## src/rtl/fdc_pkg.sv

```systemverilog
// rtl/fdc_pkg.sv - shared state, status and mark-byte definitions for the sector reader
package fdc_pkg;

    typedef enum logic [2:0] {
        ST_IDLE,
        ST_SYNC_ID,
        ST_ID_FLD,
        ST_SYNC_DAM,
        ST_DATA,
        ST_DCRC
    } state_t;

    typedef enum logic [2:0] {
        STS_OK        = 3'd0,
        STS_NOT_FOUND = 3'd1,
        STS_ID_CRC    = 3'd2,
        STS_NO_DAM    = 3'd3,
        STS_DATA_CRC  = 3'd4,
        STS_DELETED   = 3'd5,
        STS_ABORT     = 3'd6,
        STS_SIZE      = 3'd7
    } status_t;

    localparam logic [7:0] MARK_A1   = 8'hA1;
    localparam logic [7:0] MARK_IDAM = 8'hFE;
    localparam logic [7:0] MARK_DAM  = 8'hFB;
    localparam logic [7:0] MARK_DDAM = 8'hF8;

endpackage

```

## src/rtl/mfm_sector_reader_if.sv

```systemverilog
// rtl/mfm_sector_reader_if.sv - decoded byte stream in, sector buffer write port out
interface mfm_sector_reader_if;
    logic [7:0] in_data;
    logic       in_mark;
    logic       in_valid;
    logic       in_crc_ok;
    logic       wr_en;
    logic [9:0] wr_addr;
    logic [7:0] wr_data;

    modport master (
        output in_data, in_mark, in_valid, in_crc_ok,
        input  wr_en, wr_addr, wr_data
    );

    modport slave (
        input  in_data, in_mark, in_valid, in_crc_ok,
        output wr_en, wr_addr, wr_data
    );
endinterface

```

## src/rtl/mfm_sector_reader_mark_sync.sv

```systemverilog
// rtl/mfm_sector_reader_mark_sync.sv - triple A1 sync detector, flags the byte after the marks
module mfm_mark_sync (
    input  logic       clk,
    input  logic       reset_l,
    input  logic       clear,
    input  logic       in_valid,
    input  logic       in_mark,
    input  logic [7:0] in_data,
    output logic       am_seen,
    output logic [7:0] am_byte
);
    logic [1:0] mark_cnt;

    always_ff @(posedge clk or negedge reset_l) begin
        if (!reset_l) begin
            mark_cnt <= 2'd0;
        end else if (clear) begin
            mark_cnt <= 2'd0;
        end else if (in_valid) begin
            if (!in_mark)
                mark_cnt <= 2'd0;
            else if (mark_cnt != 2'd3)
                mark_cnt <= mark_cnt + 2'd1;
        end
    end

    assign am_seen = in_valid && !in_mark && !clear && (mark_cnt == 2'd3);
    assign am_byte = in_data;
endmodule

```

## src/rtl/mfm_sector_reader.sv

```systemverilog
// rtl/mfm_sector_reader.sv - ID search, DAM wait and sector streaming with status report
module mfm_sector_reader
    import fdc_pkg::*;
#(
    parameter int MAX_N      = 2,
    parameter int REVS       = 2,
    parameter int DAM_WINDOW = 43
) (
    input  logic                clk,
    input  logic                reset_l,
    input  logic                start,
    input  logic                abort,
    input  logic [7:0]          req_cyl,
    input  logic [7:0]          req_head,
    input  logic [7:0]          req_sec,
    input  logic                index_l,
    mfm_sector_reader_if.slave  bus,
    output logic                busy,
    output logic                done,
    output logic [2:0]          status,
    output logic [1:0]          size_n
);
    localparam int RW = $clog2(REVS + 1);
    localparam int WW = $clog2(DAM_WINDOW + 2);

    state_t      state, state_d;
    status_t     fin_code;
    logic        fin, wr_go;
    logic [9:0]  cnt;
    logic [7:0]  r_cyl, r_head, r_sec;
    logic [7:0]  id_c, id_h, id_r, id_n;
    logic [RW-1:0] rev_cnt;
    logic [WW-1:0] win_cnt;
    logic [2:0]  idx_sr;
    logic        idx_fall, rev_reached, deleted;
    logic        am_seen, id_last, id_match, win_over, sync_clear;
    logic [7:0]  am_byte;
    logic [10:0] sec_bytes;
    logic [9:0]  sec_last;

    assign sync_clear = (state != ST_SYNC_ID) && (state != ST_SYNC_DAM);

    mfm_mark_sync u_sync (
        .clk      (clk),
        .reset_l  (reset_l),
        .clear    (sync_clear),
        .in_valid (bus.in_valid),
        .in_mark  (bus.in_mark),
        .in_data  (bus.in_data),
        .am_seen  (am_seen),
        .am_byte  (am_byte)
    );

    // idx_sr[1] is the synchronised index level, idx_sr[2] its previous value
    assign idx_fall    = idx_sr[2] && !idx_sr[1];
    assign rev_reached = (int'(rev_cnt) + (idx_fall ? 1 : 0)) >= REVS;
    assign id_last     = bus.in_valid && (cnt == 10'd5);
    assign id_match    = (id_c == r_cyl) && (id_h == r_head) && (id_r == r_sec);
    assign win_over    = bus.in_valid && !bus.in_mark && (int'(win_cnt) >= DAM_WINDOW);
    assign sec_bytes   = 11'd128 << size_n;
    assign sec_last    = 10'(sec_bytes - 11'd1);

    always_ff @(posedge clk or negedge reset_l) begin
        if (!reset_l) state <= ST_IDLE;
        else          state <= state_d;
    end

    always_comb begin
        state_d  = state;
        fin      = 1'b0;
        fin_code = STS_OK;
        wr_go    = 1'b0;
        if (state != ST_IDLE && abort) begin
            fin      = 1'b1;
            fin_code = STS_ABORT;
        end else begin
            case (state)
                ST_IDLE: if (start) state_d = ST_SYNC_ID;
                ST_SYNC_ID: begin
                    if (am_seen && am_byte == MARK_IDAM) state_d = ST_ID_FLD;
                    else if (rev_reached) begin fin = 1'b1; fin_code = STS_NOT_FOUND; end
                end
                ST_ID_FLD: begin
                    // a completed matching ID outranks an index edge in the same clock
                    if (id_last && !bus.in_crc_ok) begin fin = 1'b1; fin_code = STS_ID_CRC; end
                    else if (id_last && id_match && int'(id_n) > MAX_N) begin fin = 1'b1; fin_code = STS_SIZE; end
                    else if (id_last && id_match) state_d = ST_SYNC_DAM;
                    else if (rev_reached) begin fin = 1'b1; fin_code = STS_NOT_FOUND; end
                    else if (id_last) state_d = ST_SYNC_ID;
                end
                ST_SYNC_DAM: begin
                    if (am_seen && (am_byte == MARK_DAM || am_byte == MARK_DDAM)) state_d = ST_DATA;
                    else if ((am_seen && am_byte == MARK_IDAM) || win_over) begin
                        fin = 1'b1; fin_code = STS_NO_DAM;
                    end
                end
                ST_DATA: if (bus.in_valid) begin
                    wr_go = 1'b1;
                    if (cnt == sec_last) state_d = ST_DCRC;
                end
                ST_DCRC: if (bus.in_valid && cnt == 10'd1) begin
                    fin      = 1'b1;
                    fin_code = !bus.in_crc_ok ? STS_DATA_CRC : (deleted ? STS_DELETED : STS_OK);
                end
                default: state_d = ST_IDLE;
            endcase
        end
        if (fin) state_d = ST_IDLE;
    end

    always_ff @(posedge clk or negedge reset_l) begin
        if (!reset_l) begin
            idx_sr <= 3'b111;
            bus.wr_en <= 1'b0; bus.wr_addr <= 10'd0; bus.wr_data <= 8'd0;
            done <= 1'b0; busy <= 1'b0; status <= 3'd0; size_n <= 2'd0;
            cnt <= 10'd0; rev_cnt <= '0; win_cnt <= '0; deleted <= 1'b0;
            r_cyl <= 8'd0; r_head <= 8'd0; r_sec <= 8'd0;
            id_c <= 8'd0; id_h <= 8'd0; id_r <= 8'd0; id_n <= 8'd0;
        end else begin
            idx_sr    <= {idx_sr[1:0], index_l};
            bus.wr_en <= wr_go;
            if (wr_go) begin
                bus.wr_addr <= cnt;
                bus.wr_data <= bus.in_data;
            end
            done <= fin;
            if (state_d != state) cnt <= 10'd0;
            else if (bus.in_valid) cnt <= cnt + 10'd1;
            if (state == ST_IDLE && start) begin
                r_cyl <= req_cyl; r_head <= req_head; r_sec <= req_sec;
                rev_cnt <= '0; busy <= 1'b1; status <= 3'd0; size_n <= 2'd0;
            end
            if (fin) begin
                busy   <= 1'b0;
                status <= fin_code;
            end
            if (idx_fall && (state == ST_SYNC_ID || state == ST_ID_FLD) && rev_cnt < RW'(REVS))
                rev_cnt <= rev_cnt + RW'(1);
            if (state == ST_ID_FLD && bus.in_valid) begin
                case (cnt)
                    10'd0:   id_c <= bus.in_data;
                    10'd1:   id_h <= bus.in_data;
                    10'd2:   id_r <= bus.in_data;
                    10'd3:   id_n <= bus.in_data;
                    default: ;
                endcase
            end
            if (state == ST_ID_FLD && state_d == ST_SYNC_DAM) size_n <= id_n[1:0];
            if (state != ST_SYNC_DAM) win_cnt <= '0;
            else if (bus.in_valid && !bus.in_mark && win_cnt < WW'(DAM_WINDOW + 1))
                win_cnt <= win_cnt + WW'(1);
            if (state == ST_SYNC_DAM && state_d == ST_DATA) deleted <= (am_byte == MARK_DDAM);
        end
    end
endmodule
```

## src/flat_wrapper.sv

```systemverilog
// flat-port wrapper written by rule: the top's interface ports become plain ports
module mfm_sector_reader_flat import fdc_pkg::*;
#(
    parameter int MAX_N      = 2,
    parameter int REVS       = 2,
    parameter int DAM_WINDOW = 43
)
  (clk, reset_l, start, abort, req_cyl, req_head, req_sec, index_l, busy, done, status, size_n, bus_in_data, bus_in_mark, bus_in_valid, bus_in_crc_ok, bus_wr_en, bus_wr_addr, bus_wr_data);
  mfm_sector_reader_if bus_i ();
  input  logic clk;
  input  logic reset_l;
  input  logic start;
  input  logic abort;
  input  logic [7:0] req_cyl;
  input  logic [7:0] req_head;
  input  logic [7:0] req_sec;
  input  logic index_l;
  output logic busy;
  output logic done;
  output logic [2:0] status;
  output logic [1:0] size_n;
  input wire logic [$bits(bus_i.in_data)-1:0] bus_in_data;
  input wire logic [$bits(bus_i.in_mark)-1:0] bus_in_mark;
  input wire logic [$bits(bus_i.in_valid)-1:0] bus_in_valid;
  input wire logic [$bits(bus_i.in_crc_ok)-1:0] bus_in_crc_ok;
  output wire logic [$bits(bus_i.wr_en)-1:0] bus_wr_en;
  output wire logic [$bits(bus_i.wr_addr)-1:0] bus_wr_addr;
  output wire logic [$bits(bus_i.wr_data)-1:0] bus_wr_data;
  assign bus_i.in_data = bus_in_data;
  assign bus_i.in_mark = bus_in_mark;
  assign bus_i.in_valid = bus_in_valid;
  assign bus_i.in_crc_ok = bus_in_crc_ok;
  assign bus_wr_en = bus_i.wr_en;
  assign bus_wr_addr = bus_i.wr_addr;
  assign bus_wr_data = bus_i.wr_data;
  mfm_sector_reader #(.MAX_N(MAX_N), .REVS(REVS), .DAM_WINDOW(DAM_WINDOW)) u_core (.clk(clk), .reset_l(reset_l), .start(start), .abort(abort), .req_cyl(req_cyl), .req_head(req_head), .req_sec(req_sec), .index_l(index_l), .bus(bus_i), .busy(busy), .done(done), .status(status), .size_n(size_n));
endmodule
```

## config.mk

```make
export PLATFORM = ihp-sg13g2
export DESIGN_NAME = mfm_sector_reader_flat
export DESIGN_NICKNAME = d
export VERILOG_FILES = /design/src/rtl/fdc_pkg.sv /design/src/rtl/mfm_sector_reader_if.sv /design/src/rtl/mfm_sector_reader_mark_sync.sv /design/src/rtl/mfm_sector_reader.sv /design/src/flat_wrapper.sv
export SDC_FILE = /design/constraint.sdc
export NUM_CORES = 1
export LEC_CHECK = 0
export BUFFER_PORTS_ARGS = -buffer_cell sg13g2_buf_2
export CAP_MARGIN = 20
export CORE_MARGIN = 20
export CORE_UTILIZATION = 25
export CTS_CLUSTER_SIZE = 4
export DETAILED_ROUTE_END_ITERATION = 8
export PLACE_DENSITY = 0.52
export SLEW_MARGIN = 20
export SYNTH_ARGS = -nofsm -noshare
export SYNTH_HDL_FRONTEND = slang
export SYNTH_SLANG_ARGS = --single-unit
```

## constraint.sdc

```tcl
create_clock -name clk -period 3.4 [get_ports clk]
set_input_delay 0.34 -clock clk [delete_from_list [all_inputs] [get_ports clk]]
set_output_delay 0.34 -clock clk [all_outputs]
set_load 0.01 [all_outputs]
```

==> Word-level counts from Yosys, hierarchy flattened <==
Cells that the tools add are included.
{ "classes": {"addsub": 6, "magnitude_cmp": 5, "n_eq_ne": 24, "shifts": 1, "muxes": 54, "reduce_logical": 44} }
{ "op_table": {"columns": ["operator", "count"], "rows": [
  ["2-to-1 mux 3 bit", 23],
  ["adder 3 x 32 -> 32 bit", 1],
  ["greater-or-equal comparator 32 x 3 -> 1 bit, second input constant", 1],
  ["equality test 8 bit", 3],
  ["equality test 8 bit, second input constant", 3],
  ["logical AND 1 bit", 23],
  ["equality test 10 x 2 -> 1 bit, second input constant", 2],
  ["2-to-1 mux 10 bit", 2],
  ["case mux 3 bit (6 select lines)", 1],
  ["2-to-1 mux 1 bit", 16],
  ["2-to-1 mux 2 bit", 8],
  ["2-to-1 mux 6 bit", 2],
  ["case mux 3 bit (4 select lines)", 1],
  ["nonzero test 2 bit", 6],
  ["adder 10 x 1 -> 10 bit, second input constant", 1],
  ["equality test 10 x 1 -> 1 bit, second input constant", 1],
  ["equality test 10 bit", 1],
  ["equality test 10 x 3 -> 1 bit, second input constant", 1],
  ["zero test 10 bit", 1],
  ["AND reduction 2 bit", 5],
  ["left shift 8 x 2 -> 10 bit, first input constant", 1],
  ["subtractor 10 x 1 -> 10 bit, second input constant", 1],
  ["equality test 3 x 2 -> 1 bit, second input constant", 3],
  ["equality test 3 bit, second input constant", 3],
  ["17 further kinds", 24]
]} }
{ "word_totals": {"reg_bits": 109, "in_bits": 40, "elab_cells": 155} }

==> Depth between registers and ports, before layout <==
Gate-level depths: netlist (run 1).
{ "logic_depth": {"depth_word": 15, "mapped_depth": 10} }

==> Hierarchy <==
A second synthesis (run 1) with hierarchy kept.
{ "hier_totals": {"hier_cells": 457, "area_unflattened_um2": 9741.5} }
{ "by_module_without_submodules": {"columns": ["mod", "instances", "cells_each", "area_per_inst_um2"], "rows": [
  ["mfm_sector_reader", 1, 438, 9502.0],
  ["mfm_mark_sync", 1, 19, 239.5]
]} }

==> Worst setup path before layout (run 1) <==
OpenSTA, ideal clock, no wires.
{ "synth_path": {"kind": "input port to flip-flop", "startpoint": "in bus_in_valid", "endpoint": "reg u_core.cnt[1]", "setup_time_ns": 0.124, "arrival_time_ns": 1.589, "path_slack_ns": 1.687, "path_stages": 10, "cell_sequence": "buf_8 nand3b_1 nor4_2 a21oi_1 or4_1 or3_1 a221oi_1 o21ai_1 buf_4 a21oi_1"} }
{ "synth_via": {"elab_chain_len": 12} }
{ "synth_lines": {"columns": ["element", "line_no", "source"], "rows": [
  ["start: declaration", "flat_wrapper.sv:24", "input wire logic [$bits(bus_i.in_valid)-1:0] bus_in_valid;"],
  ["parallel branches: the longest is 12 deep, another holds 2-to-1 mux 10 bit", null, null],
  ["end signal: assignment", "mfm_sector_reader.sv:128", "else if (bus.in_valid) cnt <= cnt + 10'd1;"],
  ["end: declaration", "mfm_sector_reader.sv:29", "logic [9:0] cnt;"]
]} }
Parallel ways; which one is timed is not known.
A chain may end at the register's enable or synchronous reset.

==> Final worst setup path (run 1) <==
{ "layout_path": {"startpoint": "reg u_core.id_c[1]", "endpoint": "reg u_core.cnt[4]"} }
{ "layout_via": {"elab_chain_len": 12} }
{ "layout_lines": {"columns": ["element", "line_no", "source"], "rows": [
  ["start: declaration", "mfm_sector_reader.sv:31", "logic [7:0] id_c, id_h, id_r, id_n;"],
  ["start signal: assignment", "mfm_sector_reader.sv:141", "10'd0: id_c <= bus.in_data;"],
  ["equality test 8 bit *", "mfm_sector_reader.sv:58", "assign id_match = (id_c == r_cyl) && (id_h == r_head) && (id_r == r_sec);"],
  ["logical AND 1 bit * (2 in series)", "mfm_sector_reader.sv:58", null],
  ["logical AND 1 bit *", "mfm_sector_reader.sv:86, mfm_sector_reader.sv:87", null],
  ["2-to-1 mux 3 bit, or another cell as far along", "mfm_sector_reader.sv:87", "else if (id_last && id_match) state_d = ST_SYNC_DAM;"],
  ["2-to-1 mux 3 bit / 2-to-1 mux 1 bit (equally long branches)", "mfm_sector_reader.sv:86", "else if (id_last && id_match && int'(id_n) > MAX_N) begin fin = 1'b1; fin_code = STS_SIZE; end"],
  ["2-to-1 mux 3 bit / 2-to-1 mux 1 bit (equally long branches)", "mfm_sector_reader.sv:85", "if (id_last && !bus.in_crc_ok) begin fin = 1'b1; fin_code = STS_ID_CRC; end"],
  ["case mux 3 bit (6 select lines) / case mux 1 bit (4 select lines) (equally long branches)", "mfm_sector_reader.sv:77", "case (state)"],
  ["2-to-1 mux 3 bit / 2-to-1 mux 1 bit (equally long branches)", "mfm_sector_reader.sv:73", "if (state != ST_IDLE && abort) begin"],
  ["2-to-1 mux 3 bit *", "mfm_sector_reader.sv:108", "if (fin) state_d = ST_IDLE;"],
  ["!= test 3 bit *", "mfm_sector_reader.sv:127", "if (state_d != state) cnt <= 10'd0;"],
  ["2-to-1 mux 10 bit / nonzero test 2 bit (equally long branches)", null, null]
]} }
Mark *: on every way between the ends. The rest lies on a longest branch, timed or not.

==> results of run 1 <==
-- sequential cells by signal (all words and copies together), names as in the netlist, 6 cells and up --
register / count
u_core.id_c: 8
u_core.bus.wr_addr: 10
u_core.bus.wr_data: 8
u_core.id_h: 8
u_core.r_cyl: 8
u_core.r_head: 8
u_core.cnt: 10
u_core.id_r: 8
u_core.r_sec: 8
u_core.id_n: 8
u_core.win_cnt: 6
-- area by class of cell --
cell class | instances | area (um2) | share of cell area [%]
inverter | 17 | 92.5 | 0.868
timing repair buffer | 96 | 815 | 7.65
multi-input combinational | 294 | 3640 | 34.2
clock buffer | 17 | 749 | 7.03
sequential | 109 | 5340 | 50.1
clock inverter | 3 | 16.3 | 0.153
-- routing by layer --
metal	vias to the layer above	GRT usage (%)
Metal4	0	0.0964
Metal5	-	0
Metal1	1804	-
Metal2	1584	11.3
Metal3	56	7.74
-- final timing paths --
path,from,end,slack (ns)
setup / recovery,u_core.id_c[1],u_core.cnt[4],1.37
min in group asynchronous,reset_l,u_core.rev_cnt[1],0.27
max in group asynchronous,reset_l,u_core.bus.wr_addr[9],2.36
hold / removal,index_l,u_core.idx_sr[0],0.15
hold reg to reg,u_core.idx_sr[0],u_core.idx_sr[1],0.20
setup reg to reg,u_core.id_c[1],u_core.cnt[4],1.37
-- power groups by stage --
stage               sequential [mW]  clock (mW)  combinational [mW]
finish                         2.33        1.08               0.728
global route                   2.36        1.15               0.803
CTS                            2.34        1.10               0.737
detailed placement             2.35           0               0.730
global placement               2.35           0               0.724
floorplan                      2.30           0               0.565
-- cells by family after synthesis --
group                  Yosys count
AND/OR/NAND/NOR                139
flip-flops                     109
multiplexers                    73
AO/OA/AOI/OAI                   41
XOR/XNOR                        41
buffers and inverters           40
-- critical path: cells and delay by family (launching register included) --
family	cells	cell delay, ns
and+or+nand+nor	4	0.98
xor gates and xnor gates	1	0.10
DFF	1	0.20
AOI/OAI and AO/OA	3	0.44
buffers and inverters	1	0.18
-- cell usage in the layout, fill, tap and decap left out --
cell      synthesis  final
dfrbpq_1        109    109
mux2_1           73     73
buf_2             3     65
buf_1            16     31
nor2_1           28     28
xnor2_1          26     26
nand2_1          24     24
inv_1            17     20
a21oi_1          17     17
o21ai_1          16     16
buf_16            0     16
xor2_1           15     15
nand2b_1         12     12
nand4_1          11     11
nand3_1          10     10
nor4_1            9      9
and2_1            8      8
nor3_1            6      6
nand3b_1          5      5
or4_1             5      5
a21o_1            5      5
or3_1             4      4
or2_1             4      4
nor2b_1           3      3
and3_1            3      3
and4_1            3      3
nor4_2            2      2
a221oi_1          2      2
nand2_2           1      1
nor2b_2           1      1
a22oi_1           1      1
buf_8             3      1
-- synth_stat cells --
library cell    n
dfrbpq_1      109
mux2_1         73
nor2_1         28
xnor2_1        26
nand2_1        24
a21oi_1        17
inv_1          17
buf_1          16
o21ai_1        16
xor2_1         15
nand2b_1       12
nand4_1        11
nand3_1        10
nor4_1          9
and2_1          8
nor3_1          6
a21o_1          5
nand3b_1        5
or4_1           5
or2_1           4
or3_1           4
and3_1          3
and4_1          3
buf_2           3
buf_8           3
nor2b_1         3
a221oi_1        2
nor4_2          2
a22oi_1         1
buf_4           1
nand2_2         1
nor2b_2         1
-- metrics by stage --
step	instance area (um2)	power, mW	cells	util, %
final	10700	4.13	536	29.3
after global routing	10700	4.31	536	29.3
after CTS	10700	4.18	536	29.3
after detailed placement	9890	3.08	516	27.2
after global placement	9890	3.07	516	27.2
after floorplan	9300	2.86	443	-
==> summary.md, run 1 <==
| Metric | Value |
|---|---|
| Run status | `finished with violations` |
| Failing checks | `max-fanout violations` |
| Largest family of logic cells by synthesized area | `multiplexers` |
| Crit path capture type | `register` |
| Max-fanout violation count | `1` |
| First-pass GRT wire length | `27.9 mm` |
| DIE AREA | `54,200 um2` |
| CTS tree | `built` |
| Synth Net Count | `483` |
| Synth top area share | `57.4%` |
| Most frequent cell on the critical path | `o21ai_1` |
| Pre-antenna DRT Iters | `4` |
| Synth Instances | `443` |
| # rows | `50` |
| Initial antenna violation count | `0` |
| Die Width | `233 um` |
| Endpoints failing setup | `0` |
| H-tree Lvls | `4` |
| Clk buf depth | `2` |
| Area contributors post-synth | `dfrbpq_1 (57%), mux2_1 (14%), xnor2_1 (4.1%)` |
| Clk Latency, worst-skew pair | `0.30 ns` |
| Clock skew | `0.00507 ns` |
| Yosys cell types | `32` |
| Post-CTS Setup Repair Bufs | `0` |
| Leak | `1660 nW` |
| Synth Area per Inst | `21.0 um2` |
| DIE HEIGHT | `233 um` |
| Iteration-0 DRC Markers | `124` |
| Internal | `3.28 mW` |
| Layout area overhead | `14.5%` |
| Pin slew with the least headroom to its limit | `0.537 ns` |
| Simple-gate share of the synthesized area | `14.2%` |
| Final hold violations | `0` |
| Placer congestion estimate | `0.494` |
| Setup ws final | `1.37 ns` |
| HPWL after detailed placement | `14.8 mm` |
| Final setup TNS | `0 ns` |
| Multiplexer share of the synthesized area | `14.2%` |
| WHS | `0.149 ns` |
| Vias in the first global route | `3,738` |
| #FFs+latches synth | `109` |
| Initial core utilization | `25.6%` |
| Worst r2r path cells | `9` |
| Post-synthesis compound-gate area fraction | `4.33%` |
| Power per cell area | `388 nW/um2` |
| Metal4 routed WL | `360 um` |
| # IOs | `66` |
| Share of cells above drive strength 1 | `16.0%` |
| Metal2 wire length | `9.92 mm` |
| Post-cts resize count | `0` |
| Final ANT Viol Nets | `0` |
| Pre-CTS setup slack | `1.12 ns` |
| Yosys warns | `1` |
| Psw | `852 uW` |
| GRT Util Overall | `4.69%` |
| Clock sink count | `109` |
| Total congestion overflow | `0` |
| Combinational power share | `17.6%` |
| Nets | `575` |
| Fmax achieved | `492 MHz` |
| Seq pwr share | `56.3%` |
| Vias per std cell | `6.43` |
| N_taps | `0` |
| Port buffer count | `65` |
| Mapped Area | `9300 um2` |
| Top cell type by total area after synthesis | `dfrbpq_1` |
| Final wirelength | `18.6 mm` |
| Sequential area share after synthesis | `57.4%` |
| MaxCap Viol Count | `0` |
| Largest net degree at the start of global routing | `17` |
| Filler Cells Inserted | `2,403` |
| Crit-path max cell delay | `0.46 ns` |
| Top Layer Used | `Metal4` |
| Clock Tree Root | `buf_8` |
| Routed wl Metal3 | `8.34 mm` |
| Core Area | `36,400 um2` |
| Vias | `3,444` |
| CTS hold repair buffers | `0` |
| Xor/xnor share of the synthesized area | `6.40%` |
| Max Slew Vio Count | `0` |
| Total CTS buffers | `17` |
| CP Launch Type | `register` |
| Hold path depth | `2` |
| Drc violations | `0` |
| Worst Path Required | `3.58 ns` |
| Crit path kind | `reg2reg` |
| Crit path DAT | `2.21 ns` |
| Worst vdd ir | `9.20 mV` |
| Routed length per placed instance | `34.7 um` |
| Slew HR | `78.6%` |
| Clk network pwr share | `26.1%` |
| Switching share of power | `20.6%` |
| Final Critical Period | `2.03 ns` |
| Period Utilization, post-route | `59.8%` |
| Critical Path Fanout Max | `8` |
| Worst min-delay path category | `in2reg` |
| Slowest cell on the critical path | `nor4_1` |
| Reg clk slew, reported paths | `0.03 ns` |
| RSZ-0062 raised after global routing | `no` |
| Antenna cells | `0` |
| Crit-path cells | `xnor2_1 > nand4_1 > nor4_1 > and4_1 > o21ai_1 > a221oi_1 > o21ai_1 > buf_1 > nor2_1` |
No activity file was read; power rests on OpenSTA's default activity.
==> run 2: changes to the inputs <==
--- a/config.mk
+++ b/config.mk
@@ -5,13 +5,14 @@
 export SDC_FILE = /design/constraint.sdc
 export NUM_CORES = 1
 export LEC_CHECK = 0
+export ABC_AREA = 1
 export BUFFER_PORTS_ARGS = -buffer_cell sg13g2_buf_2
 export CAP_MARGIN = 20
 export CORE_MARGIN = 20
 export CORE_UTILIZATION = 25
 export CTS_CLUSTER_SIZE = 4
 export DETAILED_ROUTE_END_ITERATION = 8
-export PLACE_DENSITY = 0.52
+export PLACE_DENSITY = 0.53
 export SLEW_MARGIN = 20
 export SYNTH_ARGS = -nofsm -noshare
 export SYNTH_HDL_FRONTEND = slang
==> constraint.sdc (replaced) <==
create_clock -name clk -period 1.65 [get_ports clk]
set_input_delay 0.165 -clock clk [delete_from_list [all_inputs] [get_ports clk]]
set_output_delay 0.165 -clock clk [all_outputs]
set_load 0.01 [all_outputs]
==> summary.md, run 2 <==
| Metric | Value |
|---|---|
| Ys flop type | `dfrbpq_1 (unchanged)` |
| Commonest cells after routing, fill and taps aside | `buf_1 (131), dfrbpq_1 (99), nand2_1 (96) (was dfrbpq_1 (109), mux2_1 (73), buf_2 (65))` |
| #FFs+latches synth | `109 (unchanged)` |
| Regs by FF count | `u_core.bus.wr_addr (10), u_core.cnt (10) (unchanged)` |
| Endpoints failing setup | `3 (was 0)` |
| Sequential area share after synthesis | `55.3% (was 57.4%)` |
| Core Area | `37,800 um2 (was 36,400 um2)` |
| Synth Net Count | `608 (was 483)` |
| First-pass GRT wire length | `30.8 mm (was 27.9 mm)` |
| Routed length per placed instance | `26.4 um (was 34.7 um)` |
| Worst r2r src | `u_core.cnt[3] (was u_core.id_c[1])` |
| Crit path DAT | `1.84 ns (was 2.21 ns)` |
| Yosys warns | `1 (unchanged)` |
| Layout area overhead | `23.6% (was 14.5%)` |
| RSZ-0062 raised after global routing | `yes (was no)` |
| GRT Util Overall | `4.99% (was 4.69%)` |
| Failing checks | `max-fanout violations, negative setup slack (was max-fanout violations)` |
| Nets | `813 (was 575)` |
| Synth Instances | `568 (was 443)` |
| Iteration-0 DRC Markers | `182 (was 124)` |
| # rows | `51 (was 50)` |
| Worst vdd ir | `17.4 mV (was 9.20 mV)` |
| Final Critical Period | `1.66 ns (was 2.03 ns)` |
| Design Area, Final | `11,900 um2 (was 10,700 um2)` |
| End point of the critical path | `u_core.cnt[9] (was u_core.cnt[4])` |
| HPWL after detailed placement | `16.4 mm (was 14.8 mm)` |
| # IOs | `66 (unchanged)` |
| Crit path capture type | `register (unchanged)` |
| Worst min-delay path category | `in2reg (unchanged)` |
| Leak | `1660 nW (about the same)` |
| Crit path from | `u_core.cnt[3] (was u_core.id_c[1])` |
| Top cells by count, synth | `dfrbpq_1 (109), nand2_1 (106), nor2_1 (57), inv_1 (48), o21ai_1 (48) (was dfrbpq_1 (109), mux2_1 (73), nor2_1 (28), xnor2_1 (26), nand2_1 (24))` |
| Clock sink count | `109 (unchanged)` |
| Crit path kind | `reg2reg (unchanged)` |
| N_taps | `0 (unchanged)` |
| Initial antenna violation count | `0 (unchanged)` |
| Final ANT Viol Nets | `0 (unchanged)` |
| Top cell type by total area after synthesis | `dfrbpq_1 (unchanged)` |
| Vias in the first global route | `4,569 (was 3,738)` |
| Port buffer count | `65 (unchanged)` |
| Drc violations | `0 (unchanged)` |
| H-tree Lvls | `4 (unchanged)` |
| Most common cell after layout, fill and taps aside | `buf_1 (was dfrbpq_1)` |
| Vias | `4,231 (was 3,444)` |
| CP Launch Type | `register (unchanged)` |
| DIE AREA | `55,900 um2 (was 54,200 um2)` |
| MaxCap Viol Count | `0 (unchanged)` |
| Final wirelength | `20.4 mm (was 18.6 mm)` |
| Worst Path Required | `1.82 ns (was 3.58 ns)` |
| Period Utilization, post-route | `101% (was 59.8%)` |
| Slew HR | `89.5% (was 78.6%)` |
| Clock skew | `0.00624 ns (was 0.00507 ns)` |
| Power per cell area | `805 nW/um2 (was 388 nW/um2)` |
| Reg clk slew, reported paths | `0.03 ns (about the same)` |
| Setup ws final | `-0.0118 ns (was 1.37 ns)` |
| Largest net degree at the start of global routing | `17 (unchanged)` |
| DIE HEIGHT | `236 um (was 233 um)` |
| Mapped Area | `9650 um2 (was 9300 um2)` |
| Most frequent cell after synthesis | `dfrbpq_1 (unchanged)` |
| Share of cells above drive strength 1 | `20.2% (was 16.0%)` |
| Max-fanout violation count | `1 (unchanged)` |
| Die Width | `236 um (was 233 um)` |
| Pin slew with the least headroom to its limit | `0.264 ns (was 0.537 ns)` |
| Clock Tree Root | `buf_8 (unchanged)` |
| Total CTS buffers | `17 (unchanged)` |
| CTS tree | `built (unchanged)` |
| Fmax achieved | `602 MHz (was 492 MHz)` |
| Yosys cell types | `32 (unchanged)` |
| Placed instance area | `11,000 um2 (was 9890 um2)` |
| Pre-CTS setup slack | `-0.0411 ns (was 1.12 ns)` |
| Fin util | `31.6% (was 29.3%)` |
| Flop-to-flop setup slack | `-0.01 ns (was 1.37 ns)` |
| Max Slew Vio Count | `0 (unchanged)` |
| Final setup TNS | `-0.0206 ns (was 0 ns)` |
| Clk Latency, worst-skew pair | `0.30 ns (about the same)` |
| Area contributors post-synth | `dfrbpq_1 (55%), nand2_1 (8.0%), xnor2_1 (4.7%) (was dfrbpq_1 (57%), mux2_1 (14%), xnor2_1 (4.1%))` |
| Placer congestion estimate | `0.479 (was 0.494)` |
| Total congestion overflow | `0 (unchanged)` |
| Initial core utilization | `25.6% (about the same)` |
| Run status | `finished with violations (unchanged)` |
| Pre-antenna DRT Iters | `4 (unchanged)` |
| Critical Path Fanout Max | `8 (unchanged)` |
| Antenna cells | `0 (unchanged)` |
| Synth Area per Inst | `17.0 um2 (was 21.0 um2)` |
| Clk buf depth | `2 (unchanged)` |
| Synth top area share | `55.3% (was 57.4%)` |
| Vias per std cell | `5.47 (was 6.43)` |
| Worst R2R End | `u_core.cnt[9] (was u_core.cnt[4])` |
| Worst r2r path cells | `15 (was 9)` |
| Final hold violations | `0 (unchanged)` |
-- run 2: metrics by stage --
stage | power, mW | cells | hold slack [ns]
2_1_floorplan | 6.38 | 568 | 0.184
3_3_place_gp | 7.27 | 741 | 0.187
3_5_place_dp | 7.27 | 741 | 0.185
4_1_cts | 9.58 | 763 | 0.0187
5_1_grt | 10.1 | 774 | 0.00978
6_report | 9.60 | 774 | 0.0389
-- run 2: routing by layer --
layer,track usage (%),wire [um]
Metal4,0,149
Metal5,0,0
Metal3,8.40,9190
Metal2,11.9,11100
-- run 2: final cells by class --
cell class                      instances  area (um2)
Timing Repair Buffer                  208        1700
Multi-Input combinational cell        384        3790
Sequential cell                       109        5360
Inverter                               53         310
Clock inverter                          3        16.3
Fill cell                            2547       25800
Clock buffer                           17         749
-- run 2: cell families (layout without fill, tap and decap cells) --
family                 after synthesis  after routing  synth area share, %
AND/OR/NAND/NOR                    249            249                 21.9
AO/OA/AOI/OAI                       81             81                 7.77
flip-flops                         109            109                 55.3
XOR/XNOR                            31             31                 4.66
multiplexers                        23             23                 4.32
buffers and inverters               75            281                 5.96
-- run 2: worst max-delay path: stages (launching register included) --
cell and delay, ns:
dfrbpq_1 0.18, nor3_2 0.14, buf_1 0.10, nand4_1 0.11
buf_2 0.11, nor2_2 0.05, nand2_2 0.06, nand2_2 0.05
nor2_2 0.04, nor2_2 0.07, nor2b_2 0.14, nand2_2 0.07
nand2_2 0.03, nand3_1 0.15, buf_8 0.14, nor3_2 0.09
-- run 2: power breakdown --
group / total [mW] / internal [mW] / switching [mW]
logic: 2.40 / 1.17 / 1.23
registers: 4.98 / 4.65 / 0.327
clock network: 2.22 / 1.46 / 0.760
total: 9.60 / 7.27 / 2.32
-- run 2: worst min-delay path by stage --
stage	startpoint	to	slack (ns)	cells past startpoint
after floorplan	u_core.idx_sr[0]	u_core.idx_sr[1]	0.18	0
after global placement	u_core.idx_sr[0]	u_core.idx_sr[1]	0.19	0
after detailed placement	u_core.idx_sr[0]	u_core.idx_sr[1]	0.19	0
after CTS	req_cyl[2]	u_core.r_cyl[2]	0.02	3
after global routing	req_cyl[2]	u_core.r_cyl[2]	0.01	3
final	req_cyl[2]	u_core.r_cyl[2]	0.04	3
-- run 2: what timing repair did --
action | 4_1_cts | 5_1_grt
hold endpoints to repair | 1 | 0
endpoints found under the setup margin | 9 | 22
resized for setup | 4 | 25
pin swaps | 3 | 22
hold buffers | 1 | 0
setup buffers | 2 | 13
==> run 3: changes to the inputs <==
--- a/config.mk
+++ b/config.mk
@@ -8,11 +8,13 @@
 export ABC_AREA = 1
 export BUFFER_PORTS_ARGS = -buffer_cell sg13g2_buf_2
 export CAP_MARGIN = 20
+export CELL_PAD_IN_SITES_DETAIL_PLACEMENT = 1
+export CELL_PAD_IN_SITES_GLOBAL_PLACEMENT = 2
 export CORE_MARGIN = 20
 export CORE_UTILIZATION = 25
 export CTS_CLUSTER_SIZE = 4
 export DETAILED_ROUTE_END_ITERATION = 8
-export PLACE_DENSITY = 0.53
+export PLACE_DENSITY = 0.69
 export SLEW_MARGIN = 20
 export SYNTH_ARGS = -nofsm -noshare
 export SYNTH_HDL_FRONTEND = slang
==> summary.md, run 3 (same netlist as run 2, synthesis figures left out) <==
| Metric | Value |
|---|---|
| Total power | `9.81 mW (was 9.60 mW)` |
| GRT Util Overall | `5.36% (was 4.99%)` |
| Metal2 wire length | `13.0 mm (was 11.1 mm)` |
| Crit path kind | `reg2reg (unchanged)` |
| Routed wl Metal3 | `8.85 mm (was 9.19 mm)` |
| Clk Latency, worst-skew pair | `0.31 ns (was 0.30 ns)` |
| Slowest cell on the critical path | `dfrbpq_1 (unchanged)` |
| Core Area | `37,800 um2 (unchanged)` |
| Clock Tree Root | `buf_8 (unchanged)` |
| Psw | `2.46 mW (was 2.32 mW)` |
| Fin util | `31.9% (was 31.6%)` |
| Slew HR | `89.8% (was 89.5%)` |
| Run status | `finished with violations (unchanged)` |
| Vias in the first global route | `4,804 (was 4,569)` |
| Endpoints failing setup | `11 (was 3)` |
| Final Critical Period | `1.71 ns (was 1.66 ns)` |
| Crit-path cells | `nand2_1 > nor2_1 > nand4_1 > nor4_2 > buf_1 > nor3_2 > o21ai_1 > nand2_2 > xnor2_1 > buf_8 > nor3_2 (was nor3_2 > buf_1 > nand4_1 > buf_2 > nor2_2 > nand2_2 > nand2_2 > nor2_2 > nor2_2 > nor2b_2 > nand2_2 > nand2_2 > nand3_1 > buf_8 > nor3_2)` |
| Max-fanout violation count | `1 (unchanged)` |
| Routed length per placed instance | `28.9 um (was 26.4 um)` |
| Placer congestion estimate | `0.468 (was 0.479)` |
| Initial antenna violation count | `0 (unchanged)` |
| Worst min-delay path category | `in2reg (unchanged)` |
| Worst Path Required | `1.81 ns (was 1.82 ns)` |
| # IOs | `66 (unchanged)` |
| Clk network pwr share | `22.6% (was 23.1%)` |
| Period Utilization, post-route | `104% (was 101%)` |
| Failing checks | `max-fanout violations, negative setup slack (unchanged)` |
| Antenna cells | `0 (unchanged)` |
| Largest net degree at the start of global routing | `17 (unchanged)` |
| Total CTS buffers | `17 (unchanged)` |
| Iteration-0 DRC Markers | `138 (was 182)` |
| Clock skew | `0.0122 ns (was 0.00624 ns)` |
| Worst r2r path cells | `11 (was 15)` |
| Internal | `7.35 mW (was 7.27 mW)` |
| Crit-path max cell delay | `0.24 ns (was 0.18 ns)` |
| Clock sink count | `109 (unchanged)` |
| Pre-antenna DRT Iters | `4 (unchanged)` |
| Nets | `805 (was 813)` |
| Most common cell after layout, fill and taps aside | `buf_1 (unchanged)` |
| Layout area overhead | `24.9% (was 23.6%)` |
| First-pass GRT wire length | `33.7 mm (was 30.8 mm)` |
| DIE AREA | `55,900 um2 (unchanged)` |
| Final wirelength | `22.1 mm (was 20.4 mm)` |
| Critical Path Fanout Max | `8 (unchanged)` |
| Pin slew with the least headroom to its limit | `0.257 ns (was 0.264 ns)` |
| Hold path depth | `3 (unchanged)` |
| Crit path DAT | `1.88 ns (was 1.84 ns)` |
| Reg clk slew, reported paths | `0.03 ns (about the same)` |
| Leak | `1610 nW (was 1660 nW)` |
| Setup ws final | `-0.0628 ns (was -0.0118 ns)` |
| CP Launch Type | `register (unchanged)` |
| Drc violations | `0 (unchanged)` |
| MaxCap Viol Count | `0 (unchanged)` |
| Final hold violations | `0 (unchanged)` |
| Vias | `4,406 (was 4,231)` |
| Final ANT Viol Nets | `0 (unchanged)` |
| Commonest cells after routing, fill and taps aside | `buf_1 (116), nand2_1 (89), dfrbpq_1 (89) (was buf_1 (131), dfrbpq_1 (99), nand2_1 (96))` |
| Total congestion overflow | `0 (unchanged)` |
| Max Slew Vio Count | `0 (unchanged)` |
| Fmax achieved | `584 MHz (was 602 MHz)` |
| Clk buf depth | `2 (unchanged)` |
| Regs by FF count | `u_core.bus.wr_addr (10), u_core.cnt (10) (unchanged)` |
| Metal4 routed WL | `286 um (was 149 um)` |
| # rows | `51 (unchanged)` |
| Sequential Area | `5380 um2 (was 5360 um2)` |
| HPWL after detailed placement | `17.7 mm (was 16.4 mm)` |
| Crit path capture type | `register (unchanged)` |
| N_taps | `0 (unchanged)` |
| Area of the multi-input gates | `3890 um2 (was 3790 um2)` |
| Power per cell area | `814 nW/um2 (was 805 nW/um2)` |
| Initial core utilization | `25.6% (unchanged)` |
| Top Layer Used | `Metal4 (unchanged)` |
| H-tree Lvls | `4 (unchanged)` |
| Most frequent cell on the critical path | `nor3_2 (was nand2_2)` |
| Combinational power share | `26.2% (was 25.0%)` |
| Share of cells above drive strength 1 | `25.6% (was 20.2%)` |
| CTS tree | `built (unchanged)` |
| Die Width | `236 um (unchanged)` |
| Vias per std cell | `5.75 (was 5.47)` |
| Port buffer count | `65 (unchanged)` |
| Worst vdd ir | `6.96 mV (was 17.4 mV)` |
| RSZ-0062 raised after global routing | `yes (unchanged)` |
| Switching share of power | `25.0% (was 24.2%)` |
| Seq pwr share | `51.1% (was 51.8%)` |
| Filler Cells Inserted | `2,699 (was 2,547)` |
| DIE HEIGHT | `236 um (unchanged)` |
## run 3: cell types whose count changed in the layout (fill, tap and decap cells not counted), sizes merged
cell / delta
buf: -8
## run 3: final timing paths
kind	from	endpoint	slack, ns
worst max-delay path	u_core.cnt[1]	u_core.cnt[4]	-0.06
worst min-delay path	bus_in_mark	u_core.u_sync.mark_cnt[0]	0.05
worst max register to register	u_core.cnt[1]	u_core.cnt[4]	-0.06
worst min register to register	u_core.idx_sr[0]	u_core.idx_sr[1]	0.19
max in group asynchronous	reset_l	u_core.cnt[9]	0.98
min in group asynchronous	reset_l	u_core.r_sec[5]	0.10
## run 3: worst max-delay path: cells and delay by family, from the launching register on
| kind | cells | cell delay (ns) |
|---|---|---|
| xor gates and xnor gates | 1 | 0.18 |
| AOI/OAI and AO/OA | 1 | 0.07 |
| and+or+nand+nor | 7 | 0.84 |
| DFF | 1 | 0.24 |
| buffers and inverters | 2 | 0.26 |
## run 3: cell type report
cell class	count	share of cell area [%]
clock buffers	17	6.22
clock inverters	3	0.136
inverters	53	2.61
multi-input cells	384	32.3
flip-flops and latches	109	44.6
repair buffers	200	14.1
## run 3: what timing repair did
item / CTS / global route
setup buffers: 13 / 18
hold endpoints to repair: 1 / 0
pin swaps: 25 / 37
setup endpoints to repair: 9 / 39
resized for setup: 23 / 40
hold buffers: 1 / 0
## run 3: per-layer routing
metal	global-route usage [%]	vias to the layer above
Metal1	-	2335
Metal4	0.0865	0
Metal2	14.2	2033
Metal5	0	-
Metal3	7.86	38
## run 3: stage by stage
stage	cells	instance area (um2)	hold WS, ns	worst slack (ns)	setup TNS, ns
floorplan	568	9650	0.184	0.201	0
detailed placement	718	10800	0.185	-0.104	-0.715
CTS	752	11800	0.0283	-0.0252	-0.0689
global route	766	12000	0.00489	-0.170	-1.98
finish	766	12000	0.0451	-0.0628	-0.362
global placement	718	10800	0.186	-0.0533	-0.458
## run 3: power groups by stage
stage	Combinational (mW)	Clock (mW)	Sequential, mW
finish	2.57	2.22	5.02
global route	2.85	2.36	5.10
CTS	2.33	2.27	5.01
detailed placement	2.22	0	5.02
global placement	2.16	0	5.01
floorplan	1.48	0	4.90
